`config.mk`:
```
export PLATFORM = asap7
export DESIGN_NAME = alu_serial_ctrl
export DESIGN_NICKNAME = d
export VERILOG_FILES = /design/src/rtl/alu_serial_ctrl.sv
export SDC_FILE = /design/constraint.sdc
export NUM_CORES = 1
export LEC_CHECK = 0
export BUFFER_PORTS_ARGS = -buffer_cell BUFx2_ASAP7_75t_R
export CAP_MARGIN = 25
export CORE_MARGIN = 1
export CORE_UTILIZATION = 46
export CORNER = TC
export CTS_BUF_LIST = BUFx8_ASAP7_75t_R
export CTS_CLUSTER_SIZE = 24
export DETAILED_ROUTE_END_ITERATION = 10
export GPL_TIMING_DRIVEN = 0
export PLACE_DENSITY_LB_ADDON = 0.08
export SYNTH_ARGS = -nofsm -noshare
export SYNTH_HDL_FRONTEND = slang
export SYNTH_SLANG_ARGS = --single-unit
```
`constraint.sdc`:
```
# times in ps, capacitances in fF
create_clock -name clk -period 370 [get_ports clk]
set_input_delay 74 -clock clk [delete_from_list [all_inputs] [get_ports clk]]
set_output_delay 74 -clock clk [all_outputs]
set_load 3 [all_outputs]
```
`src/rtl/alu_serial_ctrl.sv`:
```
// alu_serial_ctrl: bit-serial ALU sequencer.
// Runs one WIDTH-bit ALU operation over WIDTH clocks through a single
// bitslice, LSB first. It owns the operand and result shift registers,
// the carry flop, the bit counter and the start/busy/done handshake.
module alu_serial_ctrl #(
    parameter int WIDTH = 8
) (
    input  logic             clk,
    input  logic             reset_n,
    input  logic             start,
    input  logic [2:0]       op,
    input  logic [WIDTH-1:0] a_in,
    input  logic [WIDTH-1:0] b_in,
    output logic             busy,
    output logic             done,
    output logic [WIDTH-1:0] result,
    output logic             cout,
    output logic             ovf,
    output logic             zero,
    output logic             neg
);

    localparam int CNT_W = (WIDTH > 2) ? $clog2(WIDTH) : 1;

    localparam logic [1:0] ST_IDLE = 2'd0;
    localparam logic [1:0] ST_RUN  = 2'd1;
    localparam logic [1:0] ST_DONE = 2'd2;

    localparam logic [CNT_W-1:0] CNT_LAST = CNT_W'(WIDTH - 1);

    logic [1:0]       state_q, state_d;
    logic [WIDTH-1:0] a_sr_q, a_sr_d;
    logic [WIDTH-1:0] b_sr_q, b_sr_d;
    logic [WIDTH-1:0] r_sr_q, r_sr_d;
    logic [2:0]       op_q, op_d;
    logic             carry_q, carry_d;
    logic [CNT_W-1:0] cnt_q, cnt_d;
    logic [WIDTH-1:0] result_q, result_d;
    logic             cout_q, cout_d;
    logic             ovf_q, ovf_d;
    logic             zero_q, zero_d;
    logic             neg_q, neg_d;

    logic             slice_cin;
    logic             slice_b_eff;
    logic             slice_fout;
    logic             slice_cout;
    logic             arith;
    logic [WIDTH-1:0] r_final;

    // Single ALU bitslice: ctrl picks add / or / and / invert, mode inverts B
    // (or picks B for the invert op); logic ops pass the carry straight through.
    always_comb begin
        arith       = (op_q[2:1] == 2'b00);
        slice_cin   = arith ? carry_q : op_q[0];
        slice_b_eff = b_sr_q[0] ^ op_q[0];
        slice_fout  = 1'b0;
        slice_cout  = slice_cin;
        case (op_q[2:1])
            2'b00: begin
                slice_fout = a_sr_q[0] ^ slice_b_eff ^ slice_cin;
                slice_cout = (a_sr_q[0] & slice_b_eff) |
                             (slice_cin & (a_sr_q[0] ^ slice_b_eff));
            end
            2'b01:   slice_fout = a_sr_q[0] | slice_b_eff;
            2'b10:   slice_fout = a_sr_q[0] & slice_b_eff;
            default: slice_fout = op_q[0] ? ~b_sr_q[0] : ~a_sr_q[0];
        endcase
        r_final = {slice_fout, r_sr_q[WIDTH-1:1]};
    end

    // Sequencer: accept in IDLE, shift one bit per clock in RUN, publish the
    // result and flags on the last bit, then spend one cycle in DONE.
    always_comb begin
        state_d  = state_q;
        a_sr_d   = a_sr_q;
        b_sr_d   = b_sr_q;
        r_sr_d   = r_sr_q;
        op_d     = op_q;
        carry_d  = carry_q;
        cnt_d    = cnt_q;
        result_d = result_q;
        cout_d   = cout_q;
        ovf_d    = ovf_q;
        zero_d   = zero_q;
        neg_d    = neg_q;
        case (state_q)
            ST_IDLE: begin
                if (start) begin
                    a_sr_d  = a_in;
                    b_sr_d  = b_in;
                    op_d    = op;
                    carry_d = op[0];
                    cnt_d   = '0;
                    state_d = ST_RUN;
                end
            end
            ST_RUN: begin
                a_sr_d  = {1'b0, a_sr_q[WIDTH-1:1]};
                b_sr_d  = {1'b0, b_sr_q[WIDTH-1:1]};
                r_sr_d  = r_final;
                carry_d = slice_cout;
                cnt_d   = cnt_q + CNT_W'(1);
                if (cnt_q == CNT_LAST) begin
                    state_d  = ST_DONE;
                    result_d = r_final;
                    cout_d   = arith & slice_cout;
                    ovf_d    = arith & (carry_q ^ slice_cout);
                    zero_d   = (r_final == '0);
                    neg_d    = slice_fout;
                end
            end
            ST_DONE: state_d = ST_IDLE;
            default: state_d = ST_IDLE;
        endcase
    end

    // State register with asynchronous active-low reset that aborts any operation.
    always_ff @(posedge clk or negedge reset_n) begin
        if (!reset_n) begin
            state_q  <= ST_IDLE;
            a_sr_q   <= '0;
            b_sr_q   <= '0;
            r_sr_q   <= '0;
            op_q     <= '0;
            carry_q  <= 1'b0;
            cnt_q    <= '0;
            result_q <= '0;
            cout_q   <= 1'b0;
            ovf_q    <= 1'b0;
            zero_q   <= 1'b0;
            neg_q    <= 1'b0;
        end else begin
            state_q  <= state_d;
            a_sr_q   <= a_sr_d;
            b_sr_q   <= b_sr_d;
            r_sr_q   <= r_sr_d;
            op_q     <= op_d;
            carry_q  <= carry_d;
            cnt_q    <= cnt_d;
            result_q <= result_d;
            cout_q   <= cout_d;
            ovf_q    <= ovf_d;
            zero_q   <= zero_d;
            neg_q    <= neg_d;
        end
    end

    assign busy   = (state_q != ST_IDLE);
    assign done   = (state_q == ST_DONE);
    assign result = result_q;
    assign cout   = cout_q;
    assign ovf    = ovf_q;
    assign zero   = zero_q;
    assign neg    = neg_q;

endmodule

```
==> results of run 1 <==
==> worst max-delay path by stage <==
stage / from / to
floorplan: op_q[2]$_DFFE_PN0P_ / r_sr_q[7]$_DFFE_PN0P_
global placement: op_q[2]$_DFFE_PN0P_ / r_sr_q[7]$_DFFE_PN0P_
detailed placement: op_q[2]$_DFFE_PN0P_ / r_sr_q[7]$_DFFE_PN0P_
CTS: state_q[1]$_DFFE_PN0P_ / done
global route: state_q[1]$_DFFE_PN0P_ / done
finish: state_q[1]$_DFFE_PN0P_ / done
==> power breakdown <==
part / switching, mW / internal (mW)
clock: 0.0462 / 0.0482
combinational: 0.214 / 0.212
sequential: 0.0476 / 0.227
==> cells by family after synthesis <==
kind of cell | after synthesis | share of synthesized area (%)
compound gates | 69 | 23.4
buf+inv | 52 | 10.5
other cells | 1 | 0.132
fa+ha+maj | 1 | 0.616
flops | 43 | 49.2
xor+xnor | 2 | 0.967
simple gates | 56 | 15.3
==> cell type report <==
cell class	count	area, um^2
tie	43	1.88
timing repair buffer	35	2.55
tap	62	1.81
multi-input combinational	128	13.3
inverter	34	1.56
sequential	43	16.3
fill	395	30.1
buffer	18	1.92
clock inverter	3	0.175
clock buffer	5	0.875
==> cells in the final DEF (no fill, tap or decap), drive strengths merged <==
cell | netlist | final
BUF | 18 | 58
AOI21 | 20 | 20
AO22 | 2 | 2
FA | 1 | 1
AND2 | 6 | 6
NAND2 | 13 | 13
AO21 | 11 | 11
AO221 | 1 | 1
AND3 | 10 | 10
AND4 | 3 | 3
OAI21 | 8 | 8
AOI221 | 1 | 1
TIEHI | 1 | 43
OA211 | 13 | 13
OR3 | 15 | 15
INV | 34 | 37
NOR2 | 6 | 6
DFFASRHQN | 43 | 43
OR4 | 2 | 2
AO32 | 1 | 1
XOR2 | 2 | 2
OA21 | 11 | 11
OAI22 | 1 | 1
OR2 | 1 | 1
==> through the flow <==
stage | setup WS (ps) | utilization [%] | cell area [um^2]
2_1_floorplan | 86.8 | - | 35.0
3_3_place_gp | 70.6 | 55.8 | 39.4
3_5_place_dp | 69.2 | 55.8 | 39.4
4_1_cts | 38.4 | 57.3 | 40.4
5_1_grt | 29.6 | 57.3 | 40.4
6_report | 35.3 | 57.3 | 40.4
==> routing by layer <==
layer	routed length, um	track usage, %	vias up
M1	-	-	867
M2	217	14.7	1243
M3	293	14.1	81
M4	41	2.50	21
M5	19	2.14	0
M6	0	0	0
M7	0	0	-
==> state kept, by name, summed over array words and instances (netlist names), 2 cells and up <==
name / cells
b_sr_q: 8
cnt_q: 3
op_q: 3
state_q: 2
r_sr_q: 7
a_sr_q: 8
result: 8
==> out/qor.csv, run 1 <==
stage;metric;value;unit
layout;Nets;331;
setup_path;max incr delay on CP;75;ps
sta;Fin Hold WS;44.0;ps
setup_path;Crit path max-delay family;buffers and inverters;
drt;vias per cell;5.96;
drt;DRT Wirelength;572;um
clock_tree;worst-skew pair later-pin latency;48;ps
setup_path;RR Startpoint;op_q[2]$_DFFE_PN0P_;
clock_tree;post-cts resize count;0;
floorplan;total core area;70.5;um^2
power_and_ir_drop;total chip power;0.795;mW
run;Max-cap violations;0;
power_and_ir_drop;P per Cell Area;19700;mW/mm^2
setup_path;setup slack, reg-to-reg;66;ps
drt;DRC viols;0;
floorplan;die width;10.5;um
floorplan;Initial Util;47.0;%
floorplan;die area;110;um^2
clock_tree;CTS Sinks;43;
clock_tree;Clk pin slew, worst setup/hold paths;17;ps
sta;crit path time final;335;ps
yosys;Commonest cells post-synth;DFFASRHQNx1 (43), INVx1 (32), AOI21x1 (20);
yosys;largest cells by area after synthesis;DFFASRHQNx1 (49%), AOI21x1 (7.0%), OA211x2 (4.6%);
clock_tree;CTS tree;built;
sta;Max Freq;2990;MHz
setup_path;Worst Path Arrival;261;ps
global_routing;gr usage total;6.84;%
sta;skew final;2.27;ps
yosys;Main synth FF type;DFFASRHQNx1;
setup_path;Crit Path Class;reg -> out;
yosys;post-synthesis cell count;224;
sta;tightest slew margin relative to the limit;38.4;%
setup_path;crit path max fanout;10;
layout;synth-to-layout area growth;21.9;%
drt;post-route antenna net violation count;0;
sta;Final setup viols;0;
floorplan;I/O pins;36;
setup_path;CP required;296;ps
setup_path;worst r2r path cells;7;
clock_tree;root buffer cell;BUFx8;
place;DP HPWL;426;um
yosys;synth warn;1;
layout;layout cell share with drive strength beyond 1;31.1;%
min_path;Hold Path Origin;b_in[7];
yosys;Avg Inst Size Synth;0.148;um^2
sta;period utilization;90.5;%
drt;vias;2212;
setup_path;CP Cell Sequence;INVx1 -> BUFx2 -> AND2x2 -> BUFx2;
yosys;post-synth top area cell;DFFASRHQNx1;
power_and_ir_drop;Static Leakage;26.7;nW
sta;setup_tns;0;ps
place;gpl congestion;0.515;
clock_tree;hold buffers post-CTS;0;
global_routing;vias in the first global route;2224;
floorplan;Die Span Y;10.5;um
global_routing;global-route wire length before repair;978;um
yosys;Syn Std Cell Area;33.2;um^2
global_routing;largest net degree at the start of global routing;44;
setup_path;Worst setup EP type;output port;
setup_path;number of cells on the critical path;4;
place;port bufs;35;
place;dpl cells;363;
setup_path;Critical Path Start Type;register;
sta;unrepaired setup endpoints after global routing;no;
sta;worst slew pin tran;197;ps
min_path;HP Class;in -> reg;
yosys;post-synthesis sequential area ratio;49.2;%
yosys;library cells used by synthesis;29;
floorplan;Site Rows;31;
clock_tree;Post-CTS Setup Inserts;0;
setup_path;slowest CP cell;DFFASRHQNx1;
setup_path;most frequent CP cell;BUFx2;
sta;Fin. Hold Viols;0;
yosys;Synth async-reset ratio;100;%
setup_path;reg2reg end;r_sr_q[7]$_DFFE_PN0P_;
drt;1st-iter DRT viols;43;
min_path;WHS Endpoint;b_sr_q[7]$_DFFE_PN0P_;
sta;final number of max-transition violations;0;
yosys;cell with the most instances after synthesis;DFFASRHQNx1;
drt;DR pass1 iterations;3;
clock_tree;Clock Tree Buf Depth;2;
yosys;FF+latch count, synth;43;
global_routing;Overflow after GRT;0;
yosys;top cell type's share of synthesized area;49.2;%
layout;diode count;0;
power_and_ir_drop;VDD IR max;4.29;mV
min_path;hold path depth;2;
outcome;status;completed;
clock_tree;CTS buffer count;5;
clock_tree;H-tree Lvls;2;
drt;WL/cell;1.54;um
setup_path;WP buf/inv;3;
layout;Layout Cells excl Fill;371;
(Power assumes the default switching activity.)
==> run 2: changes to the inputs <==
CORE_ASPECT_RATIO = 0.6   (was default)
==> out/qor.csv, run 2 (synthesis gave the netlist of run 1 again) <==
stage;metric;value;unit;change
sta;tightest slew margin relative to the limit;37.6;%;-0.84 points
clock_tree;worst-skew pair later-pin latency;49;ps;about the same
setup_path;max incr delay on CP;73;ps;-2 ps
floorplan;Die Span Y;8.58;um;-18%
power_and_ir_drop;Cell Int Power;0.488;mW;about the same
clock_tree;root buffer cell;BUFx8;;
floorplan;die area;111;um^2;+1.0%
min_path;HP Class;in -> reg;;
power_and_ir_drop;Switching Share;39.0;%;+0.34 points
clock_tree;H-tree Lvls;2;;unchanged
power_and_ir_drop;Comb power frac;53.6;%;about the same
place;DP HPWL;437;um;+2.4%
layout;number of fill cells;389;;-1.5%
clock_tree;CTS Sinks;43;;unchanged
setup_path;slowest CP cell;DFFASRHQNx1;;
outcome;status;completed;;
setup_path;CP required;296;ps;about the same
setup_path;Crit path max-delay family;buffers and inverters;;
drt;vias;2285;;+3.3%
layout;most common cell after layout, fill and taps aside;BUFx2;;
global_routing;largest net degree at the start of global routing;44;;unchanged
global_routing;global-route wire length before repair;976;um;-0.20%
power_and_ir_drop;Static Leakage;26.7;nW;about the same
run;Max-cap violations;0;;unchanged
power_and_ir_drop;sw power;0.312;mW;+1.5%
global_routing;gr usage total;6.82;%;-0.027 points
sta;crit path time final;328;ps;-7.03 ps
power_and_ir_drop;share of power burned in registers;34.4;%;-0.2 points
layout;Nets;331;;unchanged
power_and_ir_drop;power share of the clock group;12.1;%;+0.2 points
setup_path;RR Startpoint;op_q[2]$_DFFE_PN0P_;;
setup_path;WP buf/inv;3;;unchanged
floorplan;total core area;70.7;um^2;+0.25%
drt;vias per cell;6.42;;+7.7%
place;gpl congestion;0.503;;-2.2%
floorplan;Initial Util;46.9;%;-0.12 points
sta;final number of max-transition violations;0;;unchanged
clock_tree;Clock Tree Buf Depth;2;;unchanged
sta;unrepaired setup endpoints after global routing;no;;
setup_path;CP startpoint;state_q[1]$_DFFE_PN0P_;;
clock_tree;CTS buffer count;5;;unchanged
clock_tree;Clk pin slew, worst setup/hold paths;18;ps;about the same
sta;Fin. Hold Viols;0;;unchanged
sta;skew final;2.99;ps;+0.722 ps
global_routing;Overflow after GRT;0;;unchanged
layout;layout cell share with drive strength beyond 1;30.8;%;-0.22 points
setup_path;Worst Path Arrival;254;ps;-7 ps
power_and_ir_drop;VDD IR max;8.56;mV;+100%
drt;WL/cell;1.69;um;+9.7%
drt;DRC viols;0;;unchanged
clock_tree;CTS tree;built;;
power_and_ir_drop;P per Cell Area;20000;mW/mm^2;+1.7%
sta;setup_tns;0;ps;unchanged
min_path;Hold Path Origin;a_in[7];;
setup_path;crit path max fanout;10;;unchanged
layout;synth-to-layout area growth;20.6;%;
layout;most frequent cells in the layout;BUFx2 (47), DFFASRHQNx1 (43), TIEHIx1 (43), INVx1 (32), AOI21x1 (20);;
setup_path;most frequent CP cell;BUFx2;;
floorplan;I/O pins;36;;unchanged
drt;post-route antenna net violation count;0;;unchanged
sta;Fin Hold WS;44.4;ps;+0.411 ps
place;port bufs;35;;unchanged
drt;DRT Wirelength;602;um;+5.2%
setup_path;CP Cell Sequence;INVx1 -> BUFx2 -> AND2x2 -> BUFx2;;
floorplan;die width;13.0;um;+24%
clock_tree;Post-CTS Setup Inserts;0;;unchanged
drt;1st-iter DRT viols;82;;+91%
sta;Max Freq;3050;MHz;+2.1%
layout;diode count;0;;unchanged
clock_tree;hold buffers post-CTS;0;;unchanged
sta;period utilization;88.6;%;-1.9 points
sta;worst slew pin tran;200;ps;+2.69 ps
setup_path;Worst setup EP type;output port;;
floorplan;Site Rows;24;;-23%
sta;Final setup viols;0;;unchanged
setup_path;Crit Path Class;reg -> out;;
setup_path;Critical Path Start Type;register;;
drt;DR pass1 iterations;4;;+1
clock_tree;post-cts resize count;0;;unchanged
global_routing;vias in the first global route;2079;;-6.5%
## run 2: cell types whose count changed in the layout (fill, tap and decap cells not counted), sizes merged
| cell | delta |
|---|---|
| INV | -1 |
## run 2: routing by layer
layer	global-route usage (%)	routed length (um)	vias to the layer above
M3	10.6	249	122
M5	2.48	27	0
M2	18.5	275	1268
M4	2.40	49	29
M6	0	0	0
M7	0	0	-
M1	-	-	866
## run 2: final timing paths
| path | to | slack (ps) | depth (start not counted) |
|---|---|---|---|
| worst max-delay path | done | 42 | 4 |
| worst min register to register | b_sr_q[4]$_DFFE_PN0P_ | 57 | 1 |
| worst max register to register | r_sr_q[7]$_DFFE_PN0P_ | 66 | 7 |
| max in group asynchronous | b_sr_q[6]$_DFFE_PN0P_ | 268 | 1 |
| min in group asynchronous | a_sr_q[2]$_DFFE_PN0P_ | 55 | 1 |
| worst min-delay path | a_sr_q[7]$_DFFE_PN0P_ | 44 | 2 |
## run 2: through the flow
stage	total power, mW	util (%)	setup WS [ps]	std cells	area [um^2]
global placement	0.703	55.1	70.6	349	38.9
floorplan	0.643	-	86.8	266	35.0
detailed placement	0.708	55.1	68.0	349	38.9
CTS	0.803	56.6	42.9	356	40.0
finish	0.800	56.6	42.4	356	40.0
global route	0.832	56.6	34.7	356	40.0
## run 2: area by class of cell
type	count	area, um^2	area share (%)
sequential	43	16.3	40.8
multi-input combinational	128	13.3	33.3
timing repair buffer	35	2.55	6.38
buffer	18	1.92	4.81
tie	43	1.88	4.70
inverter	34	1.56	3.90
tap	48	1.40	3.50
clock buffer	5	0.875	2.19
clock inverter	2	0.160	0.401
## run 2: power groups by stage
stage | clock, mW | combinational, mW | sequential (mW)
3_5_place_dp | 0 | 0.429 | 0.278
4_1_cts | 0.0978 | 0.431 | 0.275
2_1_floorplan | 0 | 0.371 | 0.272
5_1_grt | 0.102 | 0.451 | 0.279
6_report | 0.0965 | 0.428 | 0.275
3_3_place_gp | 0 | 0.425 | 0.278
